<file path="config.mk">
export PLATFORM = ihp-sg13g2
export DESIGN_NAME = register_file_16
export DESIGN_NICKNAME = d
export VERILOG_FILES = /design/src/rtl/processor_pkg.sv /design/src/rtl/onehot_check.sv /design/src/rtl/register_file_16.sv
export SDC_FILE = /design/constraint.sdc
export NUM_CORES = 1
export LEC_CHECK = 0
export ABC_AREA = 1
export BUFFER_PORTS_ARGS = -buffer_cell sg13g2_buf_2
export CORE_AREA = 20 20 281 284
export DETAILED_ROUTE_END_ITERATION = 16
export DIE_AREA = 0 0 301 304
export GPL_TIMING_DRIVEN = 0
export PLACE_DENSITY = 0.74
export SYNTH_ARGS = -nofsm -noshare
export SYNTH_HDL_FRONTEND = slang
export SYNTH_SLANG_ARGS = --single-unit
</file>
<file path="constraint.sdc">
create_clock -name clk -period 7.15 [get_ports clk]
set_input_delay 0 -clock clk [delete_from_list [all_inputs] [get_ports clk]]
set_output_delay 0 -clock clk [all_outputs]
set_load 0.01 [all_outputs]
</file>
<file path="src/rtl/processor_pkg.sv">
// Shared processor definitions: register-file geometry and common word types.
package processor_pkg;

    localparam int REG_COUNT  = 16;
    localparam int REG_ADDR_W = 4;
    localparam int DATA_WIDTH = 16;

    typedef logic [REG_ADDR_W-1:0] reg_addr_t;
    typedef logic [REG_COUNT-1:0]  reg_onehot_t;
    typedef logic [DATA_WIDTH-1:0] word_t;

endpackage

</file>
<file path="src/rtl/onehot_check.sv">
// One-hot qualifier for the register-file write-enable vector.
// Reports whether exactly one bit is set, whether no bit is set, and the
// encoded position of the set bit (only meaningful when valid_o is high).
module onehot_check
    import processor_pkg::*;
(
    input  reg_onehot_t vec_i,
    output logic        valid_o,
    output logic        none_o,
    output reg_addr_t   index_o
);

    logic [4:0] bitCount;

    // Count the set bits and remember the position of the last one seen
    always_comb begin
        bitCount = 5'd0;
        index_o  = '0;
        for (int i = 0; i < REG_COUNT; i++) begin
            if (vec_i[i]) begin
                bitCount = bitCount + 5'd1;
                index_o  = reg_addr_t'(i);
            end
        end
        valid_o = (bitCount == 5'd1);
        none_o  = (bitCount == 5'd0);
    end

endmodule

</file>
<file path="src/rtl/register_file_16.sv">
// 16-entry register file with a one-hot write port and two registered read
// ports. Multi-hot write vectors are dropped and raise a sticky error flag.
// Optional feature macro: REGFILE_BYPASS_EN (write-first read/write collision);
// when undefined the register file is read-first.
module register_file_16 #(
    parameter int DATA_WIDTH = 16,
    parameter bit ZERO_REG   = 1'b1
) (
    input  logic                  clk,
    input  logic                  reset,
    input  logic [15:0]           write_onehot,
    input  logic [DATA_WIDTH-1:0] write_data,
    input  logic [3:0]            read_addr_a,
    input  logic [3:0]            read_addr_b,
    input  logic                  clear_err,
    output logic [DATA_WIDTH-1:0] read_data_a,
    output logic [DATA_WIDTH-1:0] read_data_b,
    output logic                  onehot_err
);

    import processor_pkg::*;

    logic [DATA_WIDTH-1:0] regs_q [REG_COUNT];
    logic [DATA_WIDTH-1:0] regs_d [REG_COUNT];
    logic [DATA_WIDTH-1:0] readA_q, readA_d;
    logic [DATA_WIDTH-1:0] readB_q, readB_d;
    logic                  err_q, err_d;

    logic      wrValid;
    logic      wrNone;
    reg_addr_t wrIndex;
    logic      wrEn;

    onehot_check u_onehot_check (
        .vec_i   (write_onehot),
        .valid_o (wrValid),
        .none_o  (wrNone),
        .index_o (wrIndex)
    );

    // A legal write lands unless it targets a hardwired-zero R0
    assign wrEn = wrValid && !(ZERO_REG && (wrIndex == '0));

    // Next-state storage: only a single-hot, non-discarded write updates a register
    always_comb begin
        regs_d = regs_q;
        if (wrEn) begin
            regs_d[wrIndex] = write_data;
        end
    end

    // Sticky error: a multi-hot vector sets it and beats a simultaneous clear
    always_comb begin
        err_d = err_q;
        if (!wrValid && !wrNone) begin
            err_d = 1'b1;
        end else if (clear_err) begin
            err_d = 1'b0;
        end
    end

    // Read-port next values; bypass reads the post-write array so a colliding
    // legal write is returned, while multi-hot writes never reach regs_d
    always_comb begin
`ifdef REGFILE_BYPASS_EN
        readA_d = regs_d[read_addr_a];
        readB_d = regs_d[read_addr_b];
`else
        readA_d = regs_q[read_addr_a];
        readB_d = regs_q[read_addr_b];
`endif
        if (ZERO_REG && (read_addr_a == '0)) begin
            readA_d = '0;
        end
        if (ZERO_REG && (read_addr_b == '0)) begin
            readB_d = '0;
        end
    end

    // State registers with asynchronous clear of storage, read ports and flag
    always_ff @(posedge clk or posedge reset) begin
        if (reset) begin
            for (int i = 0; i < REG_COUNT; i++) begin
                regs_q[i] <= '0;
            end
            readA_q <= '0;
            readB_q <= '0;
            err_q   <= 1'b0;
        end else begin
            regs_q  <= regs_d;
            readA_q <= readA_d;
            readB_q <= readB_d;
            err_q   <= err_d;
        end
    end

    assign read_data_a = readA_q;
    assign read_data_b = readB_q;
    assign onehot_err  = err_q;

endmodule
</file>
==> results of run 1 <==
## cells by family after synthesis
kind of cell | count (synthesis) | share of synthesized area
AOI/OAI and AO/OA | 517 | 0.159
xor gates and xnor gates | 7 | 0.00329
buffers and inverters | 394 | 0.119
DFF | 273 | 0.433
muxes | 9 | 0.00529
and+or+nand+nor | 966 | 0.281
## worst min-delay path, stage by stage
cell,delay [ns]
buf_2,0.07
a21oi_2,0.08
xnor2_1,0.09
nor2_2,0.04
nand3_1,0.03
## power by group
group          internal [mW]  switching [mW]  total (mW)
registers               2.39           0.118        2.51
clock network          0.922           0.489        1.41
logic                  0.367           0.582       0.950
total                   3.68            1.19        4.87
## sequential cells by signal, summed over array words and instances, names as in the netlist
| name | count |
|---|---|
| regs_q | 240 |
| read_data_a | 16 |
| read_data_b | 16 |
| onehot_err | 1 |
## repair_timing
| action | 4_1_cts | 5_1_grt |
|---|---|---|
| hold buffers | 17 | 0 |
| endpoints found under the hold margin | 73 | 0 |
| setup buffers | 0 | 0 |
| endpoints found under the setup margin | 0 | 0 |
## cell usage after synthesis (4+ instances only)
library cell / count
a21o_1: 19
a21oi_1: 222
a22oi_1: 70
buf_1: 179
buf_16: 14
buf_2: 4
buf_4: 25
buf_8: 22
dfrbpq_1: 273
inv_1: 149
mux2_1: 9
nand2_1: 415
nand2_2: 157
nand2b_1: 28
nand3_1: 58
nand4_1: 224
nor2_1: 46
nor2b_1: 4
nor3_1: 15
o21ai_1: 203
or3_1: 11
xnor2_1: 6
## cell type report
class	instances	area (um^2)	area share
plain buffers	244	2850	0.0806
clock buffers	50	2070	0.0585
clock inverters	1	5.44	0.000154
inverters	150	818	0.0231
multi-input cells	1499	13800	0.391
flip-flops and latches	273	13400	0.378
repair buffers	303	2440	0.0690
## final timing paths
check,startpoint,end,slack [ns],depth (start not counted)
min in group asynchronous,reset,regs_q[141],0.27,4
worst max-delay path,write_onehot[0],regs_q[60],3.45,35
worst max register to register,regs_q[120],read_data_b[8],6.11,5
max in group asynchronous,reset,read_data_a[0],5.88,8
worst min register to register,regs_q[70],regs_q[70],0.28,2
worst min-delay path,write_onehot[14],onehot_err,0.05,5
## metal layers
layer / vias up / wire (um) / global-route usage
Metal3: 1817 / 44300 / 0.229
Metal1: 8300 / - / -
Metal2: 8556 / 36600 / 0.290
Metal5: - / 2330 / 0.00389
Metal4: 251 / 16400 / 0.0417
## through the flow
| stage | hold WS, ns | area, um^2 |
|---|---|---|
| finish | 0.0455 | 35400 |
| global route | 0.0412 | 35400 |
| CTS | 0.0237 | 35400 |
| detailed placement | 0.229 | 33100 |
| global placement | 0.229 | 31300 |
| floorplan | 0.156 | 30900 |
==> impl_metrics.json, run 1 <==
{
  "synth_seq_cells": 273,
  "dpl.cell_count": 2452,
  "chipWidth_um": 301,
  "dp_hpwl_um": 79700,
  "path_delay_family": "buffers and inverters",
  "root_buffer": "buf_8",
  "static-leakage-power_nw": 2250,
  "start_kind": "input port",
  "finalSetupTns_ns": 0,
  "max_stage_delay_ns": 0.42,
  "portBuffers": 49,
  "cts_tree": "done",
  "setup_ws_ns": 3.45,
  "crit_path_top_delay_cell": "buf_1",
  "path_class": "in -> reg",
  "drv_slew": 0,
  "htree_levels": 3,
  "grt_first_pass_wirelength_um": 142000,
  "yosys_warnings": 1,
  "ys_top_cells_by_area": "dfrbpq_1, nand2_1, nand4_1, a21oi_1, o21ai_1",
  "vdd_drop_max_v": 0.0108,
  "die_h_um": 304,
  "nets": 2558,
  "period_minus_slack_ns": 3.70,
  "grt_pass1_vias": 17700,
  "hold_class": "in -> reg",
  "dieArea_um2": 91500,
  "cellPowerDensity_nw_per_um2": 138,
  "outcome": "complete, no violations",
  "final_antenna_net_count": 0,
  "synth-main-ff-cell": "dfrbpq_1",
  "clockBufferDepth": 3,
  "clkTransAtPathRegs_ns": 0.03,
  "drt_pass1_iterations": 7,
  "vias": 18900,
  "fmax_mhz": 270,
  "yosysSeqAreaShare": 0.433,
  "clock-sinks": 273,
  "drv_cap": 0,
  "grt_max_degree": 9,
  "syn-num-nets": 2209,
  "place.gp.congestion": 0.593,
  "syn_area_per_cell_um2": 14.3,
  "cts_made_buffers": 44,
  "antennaDiodeCount": 0,
  "netlist_area_um2": 30900,
  "cts_resized": 0,
  "finalClockSkew_ns": 0.0154,
  "insertion_delay_ns": 0.32,
  "grt_use_total": 0.139,
  "layout_common_cells": "buf_1, nand2_1, dfrbpq_1",
  "route.detailed.drc": 0,
  "area_delta_synth_final_pct": 14.6,
  "wirelength_um": 99600,
  "yosys.area.top_type": "dfrbpq_1",
  "cpMostUsedCell": "nand3_1",
  "setup_violations": 0,
  "io_pins": 76,
  "fin_util": 0.521,
  "cp.arrival_ns": 3.90,
  "place_ws_ns": 3.18,
  "synth_top_area_frac": 0.433,
  "nFillCells": 3859,
  "fin_cells": 2520,
  "critPathMaxFanout": 8,
  "tightestPinTransition_ns": 0.538,
  "relSlewSlack": 0.785,
  "wl_per_cell_um": 39.5,
  "core_um2": 68000,
  "layout_commonest_cell": "buf_1",
  "synthCells": 2166,
  "antenna_found_initial": 0,
  "critPathBufInv": 13,
  "row_count": 69,
  "final.period_utilization": 0.518,
  "rsz0062_at_grt": "false",
  "drive_gt1_frac": 0.130,
  "fanout_violations": 0,
  "tap_cells": 0,
  "initial_core_util": 0.454,
  "grt_overflow": 0,
  "viasPerCell": 7.51,
  "endpoint_kind": "flip-flop",
  "drtIter0Drc": 2493,
  "crit_required_ns": 7.35,
  "finalPower_mw": 4.87,
  "hold_viol": 0,
  "synth_cell_types": 31
}
(Power assumes the default switching activity.)
==> run 2, diff against run 1 <==
--- a/config.mk
+++ b/config.mk
@@ -11,7 +11,7 @@
 export DETAILED_ROUTE_END_ITERATION = 16
 export DIE_AREA = 0 0 301 304
 export GPL_TIMING_DRIVEN = 0
-export PLACE_DENSITY = 0.74
+export PLACE_DENSITY = 0.77
 export SYNTH_ARGS = -nofsm -noshare
 export SYNTH_HDL_FRONTEND = slang
 export SYNTH_SLANG_ARGS = --single-unit
==> constraint.sdc (replaced) <==
create_clock -name clk -period 3.35 [get_ports clk]
set_input_delay 0 -clock clk [delete_from_list [all_inputs] [get_ports clk]]
set_output_delay 0 -clock clk [all_outputs]
set_load 0.01 [all_outputs]
==> impl_metrics.json, run 2 (synthesized netlist as in run 1, its figures left out) <==
{
  "outcome": "complete, no violations",
  "dieArea_um2": 91500,
  "critPathBufInv": 12,
  "vias": 18800,
  "relSlewSlack": 0.838,
  "setup_ws_ns": 0.337,
  "path_class": "in -> reg",
  "insertion_delay_ns": 0.31,
  "final_antenna_net_count": 0,
  "tightestPinTransition_ns": 0.407,
  "endpoint_kind": "flip-flop",
  "fmax_mhz": 332,
  "io_pins": 76,
  "clock-sinks": 273,
  "nFillCells": 3825,
  "place_ws_ns": -0.596,
  "critPathMaxFanout": 8,
  "static-leakage-power_nw": 2250,
  "drv_slew": 0,
  "core_um2": 68000,
  "finalPower_mw": 10.4,
  "grt_pass1_vias": 17700,
  "drive_gt1_frac": 0.133,
  "place.gp.congestion": 0.613,
  "grt_util_metal3": 0.220,
  "p_int_mw": 7.85,
  "dpl.cell_count": 2449,
  "max_stage_delay_ns": 0.17,
  "finalClockSkew_ns": 0.00567,
  "root_buffer": "buf_8",
  "grt_overflow": 0,
  "drtIter0Drc": 2344,
  "hold_viol": 0,
  "drt_pass1_iterations": 5,
  "drv_cap": 0,
  "viasPerCell": 7.48,
  "setup_violations": 0,
  "cellPowerDensity_nw_per_um2": 293,
  "p_comb_frac": 0.192,
  "dp_hpwl_um": 78300,
  "grt_first_pass_wirelength_um": 140000,
  "wl_per_cell_um": 38.9,
  "rsz0062_at_grt": "false",
  "fanout_violations": 0,
  "htree_levels": 3,
  "route.detailed.drc": 0,
  "p_seq_frac": 0.518,
  "vdd_drop_max_v": 0.00918,
  "crit_required_ns": 3.54,
  "reg2reg_slack_ns": 2.24,
  "gr-max-usage-layer": "Metal2",
  "grt_use_total": 0.136,
  "period_minus_slack_ns": 3.01,
  "nets": 2554,
  "die_h_um": 304,
  "antennaDiodeCount": 0,
  "wirelength_um": 97900,
  "initial_core_util": 0.454,
  "clockBufferDepth": 3,
  "cts_tree": "done",
  "metal2Wirelength_um": 36000,
  "path_delay_family": "simple AND/OR/NAND/NOR gates",
  "tap_cells": 0,
  "switching_share": 0.243,
  "chipWidth_um": 301,
  "switchingPower_mw": 2.52,
  "postCtsSetupBuffers": 0,
  "hold_class": "in -> reg",
  "clkTransAtPathRegs_ns": 0.03,
  "portBuffers": 49,
  "layout_commonest_cell": "nand2_1",
  "layout_common_cells": "nand2_1, buf_1, dfrbpq_1",
  "cp.arrival_ns": 3.20,
  "cts_made_buffers": 44,
  "p_clk_frac": 0.290,
  "use_metal4": 0.0391,
  "dr_wl_metal3_um": 43000,
  "row_count": 69,
  "start_kind": "input port",
  "crit_path_top_delay_cell": "nand4_1",
  "final.period_utilization": 0.899,
  "regMostFlops": "regs_q",
  "antenna_found_initial": 0,
  "largest_reg_flops": 240,
  "grt_use_metal2": 0.286,
  "wl_metal4_um": 16400,
  "grt_max_degree": 9,
  "fin_cells": 2516,
  "area_delta_synth_final_pct": 14.6,
  "cpMostUsedCell": "nand2_2"
}
run 2: cell count changes in the layout (fill, tap and decap cells not counted), sizes merged:
cell,delta
dlygate4sd3,-1
buf,-3
run 2: cell type report:
| class | instances | area [um^2] | share of cell area |
|---|---|---|---|
| Multi-Input combinational cell | 1499 | 13800 | 0.391 |
| Buffer | 244 | 2850 | 0.0806 |
| Sequential cell | 273 | 13400 | 0.378 |
| Inverter | 150 | 820 | 0.0232 |
| Timing Repair Buffer | 299 | 2430 | 0.0687 |
| Clock inverter | 1 | 5.44 | 0.000154 |
| Clock buffer | 50 | 2070 | 0.0585 |
run 2: worst paths after layout:
path	endpoint	cells past startpoint	from
worst max-delay path	regs_q[16]	39	write_onehot[0]
min in group asynchronous	regs_q[46]	3	reset
worst min register to register	regs_q[200]	2	regs_q[200]
worst max register to register	read_data_b[8]	6	regs_q[24]
max in group asynchronous	regs_q[33]	7	reset
worst min-delay path	regs_q[173]	3	write_data[13]
run 2: timing repair:
action	CTS	global route
endpoints found under the hold margin	62	0
endpoints found under the setup margin	113	112
pin swaps	0	1
gates cloned	0	0
hold buffers	16	0
resized for setup	3	6
run 2: per-stage QoR:
stage                     TNS, ns  cell area [um^2]  hold slack (ns)  utilization
after detailed placement   -54.69             33000            0.230        0.486
after CTS                       0             35400          0.00195        0.520
after global routing            0             35400          0.00625        0.521
after global placement     -40.45             31300            0.227        0.461
final                           0             35400           0.0130        0.521
after floorplan                 0             30900            0.156            -
run 2: metal layers:
metal | vias to the layer above | share of wire
Metal1 | 8272 | -
Metal2 | 8404 | 0.37
Metal3 | 1910 | 0.44
Metal4 | 242 | 0.17
Metal5 | - | 0.025
run 2: power by group through the flow:
stage / sequential, mW / combinational, mW / clock [mW]
4_1_cts: 5.36 / 1.92 / 2.97
3_5_place_dp: 5.39 / 1.91 / 0
3_3_place_gp: 5.42 / 1.70 / 0
5_1_grt: 5.40 / 2.11 / 3.09
2_1_floorplan: 5.33 / 1.24 / 0
6_report: 5.38 / 1.99 / 3.00
run 2: tightest hold or removal path: stages:
cell and delay [ns]:
buf_1 0.15, nand4_1 0.08, nand2_1 0.05
==> run 3, diff against run 2 <==
--- a/config.mk
+++ b/config.mk
@@ -7,9 +7,10 @@
 export LEC_CHECK = 0
 export ABC_AREA = 1
 export BUFFER_PORTS_ARGS = -buffer_cell sg13g2_buf_2
-export CORE_AREA = 20 20 281 284
+export CORE_AREA = 22 22 283 286
+export CTS_CLUSTER_DIAMETER = 50
 export DETAILED_ROUTE_END_ITERATION = 16
-export DIE_AREA = 0 0 301 304
+export DIE_AREA = 0 0 305 308
 export GPL_TIMING_DRIVEN = 0
 export PLACE_DENSITY = 0.77
 export SYNTH_ARGS = -nofsm -noshare
==> impl_metrics.json, run 3 (synthesized netlist as in run 1, its figures left out) <==
{
  "viasPerCell": 7.50,
  "worstHoldPathCells": 5,
  "fmax_mhz": 328,
  "r2r-end": "read_data_b[7]",
  "switchingPower_mw": 2.67,
  "layout_commonest_cell": "nand2_1",
  "static-leakage-power_nw": 2230,
  "finalPower_mw": 11.1,
  "io_pins": 76,
  "fanout_violations": 0,
  "final_area_um2": 36100,
  "p_comb_frac": 0.181,
  "fin_util": 0.531,
  "place_ws_ns": -0.602,
  "tap_cells": 0,
  "wirelength_um": 99200,
  "grt_pass1_vias": 17900,
  "final.period_utilization": 0.911,
  "row_count": 69,
  "fin_cells": 2550,
  "largest_reg_flops": 240,
  "antennaDiodeCount": 0,
  "p_int_mw": 8.39,
  "crit_path_top_delay_cell": "buf_4",
  "seq_area_um2": 13400,
  "drv_cap": 0,
  "critPathMaxFanout": 8,
  "crit_required_ns": 3.56,
  "grt_overflow": 0,
  "cts_made_buffers": 51,
  "grt_max_degree": 9,
  "r2r-start": "regs_q[23]",
  "metal2Wirelength_um": 36400,
  "final_antenna_net_count": 0,
  "setup_violations": 0,
  "start_kind": "input port",
  "area_delta_synth_final_pct": 17.0,
  "max_stage_delay_ns": 0.17,
  "cp.arrival_ns": 3.26,
  "wl_per_cell_um": 38.9,
  "antenna_found_initial": 0,
  "finalClockSkew_ns": 0.0120,
  "initial_core_util": 0.454,
  "path_class": "in -> reg",
  "drtIter0Drc": 2324,
  "p_clk_frac": 0.333,
  "chipWidth_um": 305,
  "dpl.cell_count": 2449,
  "vias": 19100,
  "insertion_delay_ns": 0.33,
  "rsz0062_at_grt": "false",
  "dp_hpwl_um": 78800,
  "drive_gt1_frac": 0.141,
  "cellPowerDensity_nw_per_um2": 306,
  "hold_viol": 0,
  "relSlewSlack": 0.846,
  "switching_share": 0.241,
  "drv_slew": 0,
  "postPlaceCellArea_um2": 33000,
  "dieArea_um2": 93900,
  "dr_wl_metal3_um": 43500,
  "place.gp.congestion": 0.592,
  "wl_metal4_um": 16600,
  "clockBufferDepth": 3,
  "layout_common_cells": "nand2_1, buf_1, dfrbpq_1",
  "rr_worst_depth": 6,
  "tightestPinTransition_ns": 0.386,
  "cts_tree": "done",
  "period_minus_slack_ns": 3.05,
  "endpoint_kind": "flip-flop",
  "clock-sinks": 273,
  "grt_first_pass_wirelength_um": 143000,
  "hold_class": "in -> reg",
  "portBuffers": 49,
  "root_buffer": "buf_8",
  "p_seq_frac": 0.486,
  "setup_ws_ns": 0.298,
  "nFillCells": 3745,
  "nets": 2565,
  "outcome": "complete, no violations",
  "clkTransAtPathRegs_ns": 0.03,
  "vdd_drop_max_v": 0.00690,
  "die_h_um": 308,
  "route.detailed.drc": 0,
  "htree_levels": 3,
  "reg2reg_slack_ns": 2.23,
  "grt_use_total": 0.136,
  "regMostFlops": "regs_q",
  "multiInputGateArea_um2": 13800,
  "core_um2": 68000,
  "drt_pass1_iterations": 5,
  "min_from": "write_onehot[14]",
  "cpMostUsedCell": "nand3_1",
  "whs_endpoint": "onehot_err"
}
## run 3: cell count changes in the layout (fill, tap and decap cells not counted), sizes merged
| cell | before | now |
|---|---|---|
| inv | 151 | 168 |
| buf | 577 | 591 |
| dlygate4sd3 | 16 | 19 |
## run 3: worst max-delay path by stage
stage                         start           to  slack (ns)  cells past startpoint
finish              write_onehot[0]  regs_q[143]        0.30                     35
global placement              reset   regs_q[20]       -0.22                      2
floorplan                     reset   onehot_err        0.81                      1
CTS                 write_onehot[1]   regs_q[59]        0.11                     35
global route        write_onehot[0]   regs_q[16]        0.01                     33
detailed placement  write_onehot[1]   regs_q[59]       -0.60                     35
## run 3: stage by stage
step	setup TNS, ns	hold slack, ns
floorplan	0	0.156
global placement	-31.65	0.226
detailed placement	-59.66	0.231
CTS	0	0.00963
global route	0	0.0224
finish	0	0.0345
## run 3: power groups by stage
| stage | Clock [mW] | Combinational (mW) | Sequential, mW |
|---|---|---|---|
| final | 3.68 | 2.01 | 5.38 |
| after global routing | 3.79 | 2.13 | 5.40 |
| after CTS | 3.66 | 1.94 | 5.36 |
| after detailed placement | 0 | 1.92 | 5.39 |
| after global placement | 0 | 1.70 | 5.42 |
| after floorplan | 0 | 1.24 | 5.33 |
## run 3: final cells by class
cell class | instances | area share
Buffer | 244 | 0.0789
Clock buffer | 63 | 0.0725
Clock inverter | 18 | 0.00357
Inverter | 150 | 0.0227
Multi-Input combinational cell | 1499 | 0.383
Sequential cell | 273 | 0.370
Timing Repair Buffer | 303 | 0.0690
## run 3: layer usage
metal   part of all wire  track usage
Metal2              0.37        0.299
Metal3              0.44        0.216
Metal4              0.17       0.0344
Metal5             0.026      0.00563
## run 3: worst max-delay path, delay by kind of cell
family          cells  cell delay, ns
compound gates      1            0.05
xor+xnor            1            0.11
buf+inv            13            1.44
simple gates       20            1.65
## run 3: timing repair
item / in CTS / in global routing
gates resized for setup: 3 / 4
endpoints found under the hold margin: 83 / 0
hold buffers: 19 / 0
setup buffers: 0 / 1
setup endpoints to repair: 112 / 112
